`config.mk`:
```
export PLATFORM = ihp-sg13g2
export DESIGN_NAME = inst_fetch_flat
export DESIGN_NICKNAME = d
export VERILOG_FILES = /design/src/rtl/cpu_pkg.sv /design/src/rtl/inst_fetch_if.sv /design/src/rtl/pc_next.sv /design/src/rtl/inst_fetch.sv /design/src/flat_wrapper.sv
export SDC_FILE = /design/constraint.sdc
export NUM_CORES = 1
export LEC_CHECK = 0
export ABC_AREA = 0
export BUFFER_PORTS_ARGS = -buffer_cell sg13g2_buf_2
export CORE_ASPECT_RATIO = 1.75
export CORE_UTILIZATION = 45
export DETAILED_ROUTE_END_ITERATION = 6
export MAX_ROUTING_LAYER = Metal4
export PLACE_DENSITY = 0.78
export SYNTH_ARGS = -nofsm -noshare
export SYNTH_HDL_FRONTEND = slang
export SYNTH_SLANG_ARGS = --single-unit
```
`constraint.sdc`:
```
create_clock -name clk -period 2.2 [get_ports clk]
set_input_delay 0.22 -clock clk [delete_from_list [all_inputs] [get_ports clk]]
set_output_delay 0.22 -clock clk [all_outputs]
set_load 0.03 [all_outputs]
```
`src/rtl/cpu_pkg.sv`:
```
// Shared CPU definitions: fetch FSM states, reset constants, PC alignment helper.
package cpu_pkg;

  localparam logic [31:0] NOP_INST         = 32'h0000_0013;
  localparam logic [31:0] DEFAULT_RESET_PC = 32'h0000_0000;

  typedef enum logic [1:0] {
    S_FETCH = 2'd0,
    S_WAIT  = 2'd1,
    S_HOLD  = 2'd2
  } fetch_state_t;

  // Instructions are word aligned; redirect targets never carry low bits into the PC.
  function automatic logic [31:0] align_pc(input logic [31:0] addr);
    return {addr[31:2], 2'b00};
  endfunction

endpackage

```
`src/rtl/inst_fetch_if.sv`:
```
// Instruction memory request/response bus between fetch and memory.
interface inst_fetch_if;

  logic        req;
  logic [31:0] addr;
  logic        ready;
  logic        rvalid;
  logic [31:0] rdata;

  modport master (
    output req,
    output addr,
    input  ready,
    input  rvalid,
    input  rdata
  );

  modport slave (
    input  req,
    input  addr,
    output ready,
    output rvalid,
    output rdata
  );

endinterface

```
`src/rtl/pc_next.sv`:
```
// Combinational next-PC select: flush beats branch beats sequential.
import cpu_pkg::*;

module pc_next (
  input  logic [31:0] i_pc,
  input  logic        i_br_take,
  input  logic [31:0] i_br_target,
  input  logic        i_flush,
  input  logic [31:0] i_flush_pc,
  output logic [31:0] o_pc_next,
  output logic [31:0] o_pc_plus4
);

  logic [31:0] w_pc_plus4;

  // 32-bit modulo increment, so the top word wraps to zero.
  assign w_pc_plus4 = i_pc + 32'd4;
  assign o_pc_plus4 = w_pc_plus4;

  // Priority select of the value loaded into the PC.
  always_comb begin
    o_pc_next = w_pc_plus4;
    if (i_flush) begin
      o_pc_next = align_pc(i_flush_pc);
    end else if (i_br_take) begin
      o_pc_next = align_pc(i_br_target);
    end
  end

endmodule

```
`src/rtl/inst_fetch.sv`:
```
// Fetch stage: PC owner, one outstanding imem request, holds the fetched
// instruction until consumed, applies branch redirects and flushes.
import cpu_pkg::*;

module inst_fetch #(
  parameter logic [31:0] RESET_PC = DEFAULT_RESET_PC
) (
  input  logic                clk,
  input  logic                rst,
  inst_fetch_if.master        imem,
  input  logic                i_stall,
  input  logic                i_br_take,
  input  logic [31:0]         i_br_target,
  input  logic                i_flush,
  input  logic [31:0]         i_flush_pc,
  output logic                o_inst_valid,
  output logic [31:0]         o_inst,
  output logic [24:0]         o_imm_inst,
  output logic [31:0]         o_pc,
  output logic [31:0]         o_pc_plus4
);

  fetch_state_t r_state;
  fetch_state_t w_state_next;
  logic [31:0]  r_pc;
  logic [31:0]  r_inst;
  logic [31:0]  w_inst_next;
  logic         r_drop;
  logic         w_drop_next;
  logic         w_pc_load;
  logic         w_br_sel;
  logic [31:0]  w_pc_next;

  pc_next u_pc_next (
    .i_pc        (r_pc),
    .i_br_take   (w_br_sel),
    .i_br_target (i_br_target),
    .i_flush     (i_flush),
    .i_flush_pc  (i_flush_pc),
    .o_pc_next   (w_pc_next),
    .o_pc_plus4  (o_pc_plus4)
  );

  // State, PC, held instruction and drop flag registers.
  always_ff @(posedge clk or posedge rst) begin
    if (rst) begin
      r_state <= S_FETCH;
      r_pc    <= RESET_PC;
      r_inst  <= NOP_INST;
      r_drop  <= 1'b0;
    end else begin
      r_state <= w_state_next;
      r_inst  <= w_inst_next;
      r_drop  <= w_drop_next;
      if (w_pc_load) begin
        r_pc <= w_pc_next;
      end
    end
  end

  // Next-state logic; a flush always reloads the PC and wins over consume.
  always_comb begin
    w_state_next = r_state;
    w_inst_next  = r_inst;
    w_drop_next  = r_drop;
    w_pc_load    = 1'b0;
    w_br_sel     = 1'b0;
    case (r_state)
      S_FETCH: begin
        if (i_flush) begin
          w_pc_load = 1'b1;
        end
        if (imem.ready) begin
          // An accepted request on a flush cycle carries the stale address.
          w_drop_next  = i_flush;
          w_state_next = S_WAIT;
        end
      end
      S_WAIT: begin
        if (i_flush) begin
          w_pc_load = 1'b1;
        end
        if (imem.rvalid) begin
          if (r_drop || i_flush) begin
            w_drop_next  = 1'b0;
            w_state_next = S_FETCH;
          end else begin
            w_inst_next  = imem.rdata;
            w_state_next = S_HOLD;
          end
        end else if (i_flush) begin
          w_drop_next = 1'b1;
        end
      end
      S_HOLD: begin
        if (i_flush) begin
          w_pc_load    = 1'b1;
          w_state_next = S_FETCH;
        end else if (!i_stall) begin
          w_pc_load    = 1'b1;
          w_br_sel     = i_br_take;
          w_state_next = S_FETCH;
        end
      end
      default: begin
        w_state_next = S_FETCH;
      end
    endcase
  end

  // Request is suppressed while reset is held even though the state reads FETCH.
  assign imem.req     = (r_state == S_FETCH) && !rst;
  assign imem.addr    = r_pc;
  assign o_inst_valid = (r_state == S_HOLD);
  assign o_inst       = r_inst;
  assign o_imm_inst   = r_inst[31:7];
  assign o_pc         = r_pc;

endmodule

```
`src/flat_wrapper.sv`:
```
// flat-port wrapper written by rule: the top's interface ports become plain ports
module inst_fetch_flat 
#(
  parameter logic [31:0] RESET_PC = DEFAULT_RESET_PC
)
  (clk, rst, i_stall, i_br_take, i_br_target, i_flush, i_flush_pc, o_inst_valid, o_inst, o_imm_inst, o_pc, o_pc_plus4, imem_req, imem_addr, imem_ready, imem_rvalid, imem_rdata);
  inst_fetch_if imem_i ();
  input  logic clk;
  input  logic rst;
  input  logic i_stall;
  input  logic i_br_take;
  input  logic [31:0] i_br_target;
  input  logic i_flush;
  input  logic [31:0] i_flush_pc;
  output logic o_inst_valid;
  output logic [31:0] o_inst;
  output logic [24:0] o_imm_inst;
  output logic [31:0] o_pc;
  output logic [31:0] o_pc_plus4;
  output wire logic [$bits(imem_i.req)-1:0] imem_req;
  output wire logic [$bits(imem_i.addr)-1:0] imem_addr;
  input wire logic [$bits(imem_i.ready)-1:0] imem_ready;
  input wire logic [$bits(imem_i.rvalid)-1:0] imem_rvalid;
  input wire logic [$bits(imem_i.rdata)-1:0] imem_rdata;
  assign imem_req = imem_i.req;
  assign imem_addr = imem_i.addr;
  assign imem_i.ready = imem_ready;
  assign imem_i.rvalid = imem_rvalid;
  assign imem_i.rdata = imem_rdata;
  inst_fetch #(.RESET_PC(RESET_PC)) u_core (.clk(clk), .rst(rst), .imem(imem_i), .i_stall(i_stall), .i_br_take(i_br_take), .i_br_target(i_br_target), .i_flush(i_flush), .i_flush_pc(i_flush_pc), .o_inst_valid(o_inst_valid), .o_inst(o_inst), .o_imm_inst(o_imm_inst), .o_pc(o_pc), .o_pc_plus4(o_pc_plus4));
endmodule
```
==> flow_summary.yaml, run 1 <==
cells_and_area:
  diodes: 0
  area_growth_pct: 31.7
  drive_above_1_share_pct: 35.6
  nets: 848
  layoutNonFillerInstCount: 758
  nFillCells: 945
  multi_input_area_um2: 3650
  fin_area_um2: 10500
  post-route-util_pct: 60.4
  ff_latch_area_um2: 3180
floorplan:
  fp-row-count: 46
  initial_core_util_pct: 45.9
  dieHeight_um: 211
  die_area_um2: 28600
  taps: 0
  coreArea_um2: 17400
  io_pins: 258
  die_w_um: 136
placement:
  gp_congestion: 0.749
  dp.cells: 724
  io_buffers: 247
  dp_hpwl_um: 18400
  placed_cell_area_um2: 9640
setup_path:
  crit_path_start_kind: "flip-flop"
  critPathRequiredTime_ps: 1980
  cp_max_fo: 8
  path_class: "flip-flop to output pin"
  critical_path.endpoint_type: "output pin"
  arrival_ps: 1800
clocking:
  cts.sinks: 65
  clockBufferDepth: 2
  cts_tree: "built"
  clockRootBuffer: "buf_8"
  cts_made_buffers: 17
  cts_resized: 0
  clk_pin_slew_ps: 30
  insertion_delay_ps: 300
  htreeDepth: 4
yosys:
  yosysTopAreaCellShare_pct: 40.0
  ys_ff_latch: 65
  synthXorXnorAreaFrac_pct: 5.29
  synth_area_um2: 7960
  ys_types: 31
  yosysSeqAreaShare_pct: 40.0
  synthTopCellsByArea: "dfrbpq_1 (40%), mux2_1 (7.5%), buf_1 (7.4%), xnor2_1 (4.0%), o21ai_1 (3.4%)"
  synth.yosys.warnings: 1
  yosys.area.top_type: "dfrbpq_1"
  syn_inst: 527
  avgSynthCellArea_um2: 15.1
  synth_comb_area_leader: "simple AND/OR/NAND/NOR gates"
  yosys.area_share.simple_pct: 21.7
  synth-compound-area-share_pct: 11.3
  synth.mux.area_fraction_pct: 7.52
route:
  drt-initial-drc-count: 267
  vias: 4456
  drc: 0
  viasPerCell: 5.88
  avgRoutedWirePerCell_um: 29.5
  wl_metal2_um: 12900
  ant_nets: 0
  drt_first_pass_iters: 4
  dr_wl_metal4_um: 748
  drt-total-wl_um: 22300
  wl_metal3_um: 8740
worst_hold_path:
  hp-class: "primary input to flip-flop"
sta:
  setup_viol: 0
  rsz0062_at_grt: "false"
  fmax_mhz: 495
  max_slew.worst_pin.slew_ps: 370
  maxSlewViolCount: 0
  drv_fanout: 1
  fin_setup_tns_ps: 0
  finalCritPeriodShare_pct: 91.7
  hold_violations: 0
  min_period_ps: 2020
  slew_headroom_pct: 85.2
  fin_skew_ps: 12.0
global_route:
  grt_remaining_overflow: 0
  grt_max_degree: 17
  grt_pass1_vias: 4264
  track_usage_pct: 14.4
  antenna_found_initial: 0
  grt_pass1_wl_um: 32900
power_and_ir_drop:
  peakVddDrop_mv: 7.58
  power_density_nw_per_um2: 585
  power_leakage_nw: 502
  power_mw: 6.14
run_status:
  status: "complete, but fails checks"
  violations: "fanout limit"
job:
  cap_viol_max_count: 0
-- cell type report --
class,instances,area share (%)
multi-input cells,329,34.8
flip-flops and latches,65,30.4
inverters,18,0.934
tie cells,6,0.415
repair buffers,308,25.6
clock inverters,15,0.779
clock buffers,17,7.15
-- layout by cell type (no fill, tap or decap), types with 12 or more instances in the layout --
master / count
nand4_1: 23
nand2_1: 32
buf_16: 16
xnor2_1: 22
nor2_1: 15
o21ai_1: 30
nand3_1: 18
a22oi_1: 18
inv_1: 33
buf_1: 60
mux2_1: 33
a21oi_1: 27
buf_2: 248
nor2b_1: 26
nand2b_1: 12
dfrbpq_1: 65
-- kinds of logic (layout without fill, tap and decap cells) --
logic type	Yosys count	in the layout
compound gates	88	88
other cells	1	6
xor+xnor	29	29
mux	33	33
buf+inv	132	358
simple gates	179	179
flops	65	65
-- per-layer routing --
layer	up-vias	share of wire (%)	GRT usage [%]
Metal5	-	0	-
Metal4	0	3.3	0
Metal3	137	39	14.0
Metal2	2066	58	29.2
Metal1	2253	-	-
-- sequential cells by signal, indices dropped and copies added, names as in the netlist --
| name | count |
|---|---|
| u_core.o_inst | 32 |
| u_core.imem.addr | 30 |
| u_core.r_drop | 1 |
| u_core.r_state | 2 |
-- per-stage QoR --
stage / worst slack, ps / hold slack (ps)
finish: 182 / 58.5
global route: 58.3 / 27.4
detailed placement: 473 / 293
global placement: 526 / 277
floorplan: 591 / 267
CTS: 146 / 49.2
-- timing repair --
| action | 4_1_cts | 5_1_grt |
|---|---|---|
| setup buffers | 0 | 2 |
| endpoints found under the setup margin | 0 | 1 |
| hold buffers | 0 | 0 |
-- synthesized netlist by cell type --
cell type / count
or2_1: 11
dfrbpq_1: 65
a221oi_1: 11
nor2_1: 15
nor4_2: 3
buf_4: 10
and3_1: 3
and4_1: 4
tielo: 1
or4_1: 3
o21ai_1: 30
nand3_1: 18
nor3_1: 7
a21oi_1: 27
inv_1: 18
nand2b_1: 12
mux2_1: 33
or3_1: 10
and4_2: 2
xnor2_1: 22
nand4_1: 23
buf_1: 81
and2_1: 5
nand2_1: 32
nor2b_1: 26
buf_8: 6
a21o_1: 2
nor4_1: 5
a22oi_1: 18
buf_2: 17
xor2_1: 7
-- where the power goes --
| group | internal, mW | total (mW) | switching [mW] |
|---|---|---|---|
| Combinational | 0.782 | 2.17 | 1.39 |
| Clock | 1.11 | 1.57 | 0.463 |
| Sequential | 2.14 | 2.40 | 0.258 |
-- worst max-delay path, cell delays in order (launching register included) --
cell and delay [ps]:
dfrbpq_1 260, and4_2 250, and4_1 290, buf_1 210
nand4_1 150, buf_2 120, xnor2_1 90, buf_2 120
-- final timing paths --
kind / from / endpoint / slack [ps] / cells past startpoint
min: imem_rdata[4] / u_core.o_inst[4] / 60 / 2
min in group asynchronous: rst / u_core.o_inst[18] / 250 / 2
min reg2reg: u_core.r_drop / u_core.r_drop / 300 / 2
max: u_core.imem.addr[9] / o_pc_plus4[20] / 180 / 7
max in group asynchronous: rst / u_core.imem.addr[21] / 1360 / 4
max reg2reg: u_core.imem.addr[9] / u_core.imem.addr[20] / 560 / 8
Note: power is estimated with default switching activity, not from simulation.
==> inputs of run 2 (changes only) <==
--- a/config.mk
+++ b/config.mk
@@ -10,6 +10,7 @@
 export CORE_ASPECT_RATIO = 1.75
 export CORE_UTILIZATION = 45
 export DETAILED_ROUTE_END_ITERATION = 6
+export GPL_TIMING_DRIVEN = 0
 export MAX_ROUTING_LAYER = Metal4
 export PLACE_DENSITY = 0.78
 export SYNTH_ARGS = -nofsm -noshare
==> constraint.sdc (replaced) <==
create_clock -name clk -period 2.38 [get_ports clk]
set_input_delay 0.238 -clock clk [delete_from_list [all_inputs] [get_ports clk]]
set_output_delay 0.238 -clock clk [all_outputs]
set_load 0.03 [all_outputs]
==> run 2 against run 1 <==
Compared with the run above: clock power fell by 6%; worst setup slack got worse by 51 ps; via count rose by 14%; final cell count rose by 12%; the flow still finishes with violations (fanout limit); critical path type unchanged; hold slack improved by 24 ps; non-clock buffer count rose by 93; total power fell by 3.6%; critical path depth rose by 5.
==> flow_summary.yaml, run 2 (synthesis results as in run 1) <==
run_status:
  status: "complete, but fails checks"
  violations: "fanout limit"
floorplan:
  taps: 0
  dieHeight_um: 211
  die_area_um2: 28600
  fp-row-count: 46
  coreArea_um2: 17400
  die_w_um: 136
  io_pins: 258
  initial_core_util_pct: 45.9
placement:
  place_worst_setup_slack_ps: 394
  io_buffers: 246
  placed_cell_area_um2: 10500
  gp_congestion: 0.753
  dp.cells: 817
  dp_hpwl_um: 21900
global_route:
  track_usage_pct: 17.0
  grt_remaining_overflow: 0
  grt_pass1_vias: 4806
  metal2_usage_pct: 34.6
  grtUsagemetal4_pct: 0.709
  antenna_found_initial: 0
  use_metal3_pct: 16.0
  grt_max_degree: 17
  grt_pass1_wl_um: 38000
  top_usage_layer: "Metal2"
sta:
  worst_slack_ps: 131
  fin_setup_tns_ps: 0
  slew_headroom_pct: 85.0
  drv_fanout: 1
  min_period_ps: 2250
  setup_viol: 0
  fin_hold_ws_ps: 82.8
  fmax_mhz: 445
  fin_skew_ps: 4.76
  max_slew.worst_pin.slew_ps: 377
  rsz0062_at_grt: "false"
  finalCritPeriodShare_pct: 94.5
  maxSlewViolCount: 0
  hold_violations: 0
clocking:
  cts_tree: "built"
  cts.sinks: 65
  htreeDepth: 4
  insertion_delay_ps: 290
  clockRootBuffer: "buf_8"
  clockBufferDepth: 2
  cts_made_buffers: 17
  clk_pin_slew_ps: 30
  cts_hold_buffers: 0
power_and_ir_drop:
  power_density_nw_per_um2: 521
  peakVddDrop_mv: 6.96
  power_mw: 5.92
  power_leakage_nw: 452
setup_path:
  cp_num_buf_inv: 7
  slowest_delay_ps: 230
  crit_chain: "buf_8 > and4_1 > buf_8 > buf_1 > and4_1 > buf_2 > nand3_1 > buf_2 > buf_1 > nor2_1 > xor2_1 > buf_2"
  path_class: "flip-flop to output pin"
  cp_top_family: "buffers and inverters"
  critPathRequiredTime_ps: 2140
  cp_max_fo: 8
  critical_path.endpoint_type: "output pin"
  arrival_ps: 2010
  crit_path_start_kind: "flip-flop"
  crit_top_cell: "buf_2"
  slowest_stage: "dfrbpq_1"
cells_and_area:
  largest_register_ffs: 32
  nets: 941
  fin_area_um2: 11400
  post-route-util_pct: 65.4
  layout_commonest_cell: "buf_2"
  area_growth_pct: 42.7
  layoutNonFillerInstCount: 851
  drive_above_1_share_pct: 35.5
  diodes: 0
  final_cell_mix: "buf_2 (264), buf_1 (121), dfrbpq_1 (65), inv_1 (33), mux2_1 (33)"
route:
  drc: 0
  drt-initial-drc-count: 337
  avgRoutedWirePerCell_um: 31.3
  drt_first_pass_iters: 5
  viasPerCell: 5.98
  ant_nets: 0
  drt-total-wl_um: 26600
  vias: 5089
job:
  cap_viol_max_count: 0
worst_hold_path:
  hp-class: "primary input to flip-flop"
==> run 2: report_power, final <==
| part | internal (mW) | switching (mW) |
|---|---|---|
| clock network | 1.02 | 0.441 |
| logic | 0.881 | 1.39 |
| registers | 1.98 | 0.207 |
| total | 3.89 | 2.04 |
==> run 2: cell type report <==
type                    instances  area [um2]
fillers                       940        6000
repair buffers                287        2530
clock buffers                  17         749
flip-flops and latches         65        3180
plain buffers                 114        1030
inverters                      18        98.0
clock inverters                15        81.6
multi-input cells             329        3650
tie cells                       6        43.5
==> run 2: per-layer routing <==
metal,part of all wire [%],wire length [um]
Metal2,54,14500
Metal3,38,10100
Metal4,7.5,1980
Metal5,0,0
==> run 2: path summary, 6_finish.rpt <==
path | depth (start not counted) | slack (ps) | end | startpoint
worst min-delay path | 2 | 80 | u_core.o_inst[0] | imem_rdata[0]
worst max-delay path | 12 | 130 | o_pc_plus4[28] | u_core.imem.addr[2]
min in group asynchronous | 3 | 400 | u_core.imem.addr[8] | rst
worst max register to register | 12 | 530 | u_core.imem.addr[21] | u_core.imem.addr[2]
max in group asynchronous | 5 | 1380 | u_core.o_inst[1] | rst
worst min register to register | 2 | 310 | u_core.r_drop | u_core.r_drop
==> run 2: timing repair <==
| action | CTS | global route |
|---|---|---|
| endpoints found under the setup margin | 0 | 1 |
| resized for setup | 0 | 1 |
| setup buffers | 0 | 2 |
==> inputs of run 3 (changes only) <==
--- a/config.mk
+++ b/config.mk
@@ -13,6 +13,7 @@
 export GPL_TIMING_DRIVEN = 0
 export MAX_ROUTING_LAYER = Metal4
 export PLACE_DENSITY = 0.78
+export REMOVE_ABC_BUFFERS = 1
 export SYNTH_ARGS = -nofsm -noshare
 export SYNTH_HDL_FRONTEND = slang
 export SYNTH_SLANG_ARGS = --single-unit
==> run 3 against run 2 <==
Compared with the run above: the flow still finishes with violations (fanout limit); worst setup slack better by 47 ps; core utilization down 4.8 points; fmax is 2.2% higher; critical path type unchanged; largest cell class unchanged.
==> flow_summary.yaml, run 3 (synthesis results as in run 1) <==
run_status:
  status: "complete, but fails checks"
  violations: "fanout limit"
clocking:
  cts.sinks: 65
  cts_tree: "built"
  clockRootBuffer: "buf_8"
  htreeDepth: 4
  cts_hold_buffers: 0
  clk_pin_slew_ps: 30
  cts_made_buffers: 17
  clockBufferDepth: 2
  insertion_delay_ps: 300
placement:
  io_buffers: 247
  gp_congestion: 0.740
  dp_hpwl_um: 19500
worst_hold_path:
  hold_end: "u_core.o_inst[1]"
  min_from: "imem_rdata[1]"
  hold_depth: 2
  hp-class: "primary input to flip-flop"
global_route:
  grt_pass1_vias: 4517
  grt_max_degree: 17
  track_usage_pct: 15.5
  antenna_found_initial: 0
  grt_remaining_overflow: 0
  grt_pass1_wl_um: 35100
floorplan:
  taps: 0
  io_pins: 258
  fp-row-count: 46
  die_area_um2: 28600
  coreArea_um2: 17400
  die_w_um: 136
  initial_core_util_pct: 45.9
  dieHeight_um: 211
route:
  drt-initial-drc-count: 264
  ant_nets: 0
  avgRoutedWirePerCell_um: 31.2
  viasPerCell: 6.00
  drc: 0
  vias: 4575
  drt_first_pass_iters: 4
  drt-total-wl_um: 23800
sta:
  max_slew.worst_pin.slew_ps: 346
  finalCritPeriodShare_pct: 92.5
  fin_hold_ws_ps: 74.9
  fmax_mhz: 454
  hold_violations: 0
  fin_skew_ps: 9.72
  drv_fanout: 1
  maxSlewViolCount: 0
  min_period_ps: 2200
  slew_headroom_pct: 86.2
  rsz0062_at_grt: "false"
  setup_viol: 0
setup_path:
  cp_num_buf_inv: 5
  cp_max_fo: 8
  crit_path_start_kind: "flip-flop"
  arrival_ps: 1960
  r2r_slack_ps: 630
  crit_chain: "buf_2 > and4_1 > buf_2 > and4_2 > buf_2 > nand3_1 > buf_1 > nor2_1 > xor2_1 > buf_2"
  ff2ff_path_depth: 9
  slowest_stage: "dfrbpq_1"
  path_depth: 10
  r2r-end: "u_core.imem.addr[30]"
  critPathRequiredTime_ps: 2140
  crit_top_cell: "buf_2"
  cp_top_family: "buffers and inverters"
  critical_path.endpoint_type: "output pin"
  slowest_delay_ps: 210
  path_class: "flip-flop to output pin"
  reg2reg_from: "u_core.r_state[1]"
power_and_ir_drop:
  power_leakage_nw: 501
  power_density_nw_per_um2: 540
  peakVddDrop_mv: 6.24
cells_and_area:
  drive_above_1_share_pct: 35.9
  nets: 853
  final_cell_mix: "buf_2 (250), dfrbpq_1 (65), buf_1 (62), inv_1 (33), mux2_1 (33)"
  post-route-util_pct: 60.7
  layout_commonest_cell: "buf_2"
  area_growth_pct: 32.3
  diodes: 0
  largest_register_ffs: 32
job:
  cap_viol_max_count: 0
run 3: cell count changes in the layout (fill, tap and decap cells not counted), sizes merged:
cell,change
buf,-88
run 3: through the flow:
stage               cell area (um2)  setup TNS (ps)  power, mW  instances  setup slack (ps)
floorplan                      6970          -19800       3.38        418              -610
global placement               9210          -92670       4.19        665             -1840
detailed placement             9680               0       4.24        729               137
CTS                           10500               0       5.71        761              53.9
global route                  10500               0       5.90        763              17.4
finish                        10500               0       5.69        763               178
run 3: worst register-to-register path: stages, from the launching register on:
cell and delay (ps):
dfrbpq_1 260, nor2b_1 150, o21ai_1 80, buf_1 140, buf_1 150, buf_1 170
nand2b_1 210, buf_1 190, nor4_1 170, or3_1 110
run 3: final cells by class:
cell class,instances,area (um2)
Fill cell,944,6820
Multi-Input combinational cell,329,3650
Sequential cell,65,3180
Timing Repair Buffer,313,2730
Clock buffer,17,749
Inverter,18,98.0
Clock inverter,15,81.6
Tie cell,6,43.5
run 3: report_power, final:
| group | total (mW) | internal, mW | switching, mW |
|---|---|---|---|
| logic | 2.02 | 0.725 | 1.30 |
| clock network | 1.45 | 1.02 | 0.425 |
| registers | 2.22 | 1.98 | 0.236 |
| total | 5.69 | 3.73 | 1.96 |
run 3: worst max path at each step:
stage,startpoint,to,slack [ps]
finish,u_core.imem.addr[2],o_pc_plus4[28],180
global route,u_core.imem.addr[2],o_pc_plus4[28],20
CTS,u_core.imem.addr[2],o_pc_plus4[28],50
detailed placement,u_core.imem.addr[2],o_pc_plus4[28],140
global placement,i_flush,u_core.o_inst[7],-1840
floorplan,i_flush,u_core.o_inst[10],-610
run 3: repair_timing:
item                                   in CTS  in global routing
pin swaps                                   1                  1
gates cloned                                0                  0
setup buffers                               1                  2
setup endpoints to repair                   5                  4
resized for setup                           2                  2
endpoints found under the hold margin       0                  0
run 3: layer usage:
metal | vias to the layer above | wire length, um | global-route usage (%) | part of all wire (%)
Metal5 | - | 0 | - | 0
Metal4 | 0 | 942 | 0.0945 | 4.0
Metal3 | 159 | 9230 | 14.9 | 39
Metal2 | 2152 | 13700 | 31.6 | 57
Metal1 | 2264 | - | - | -
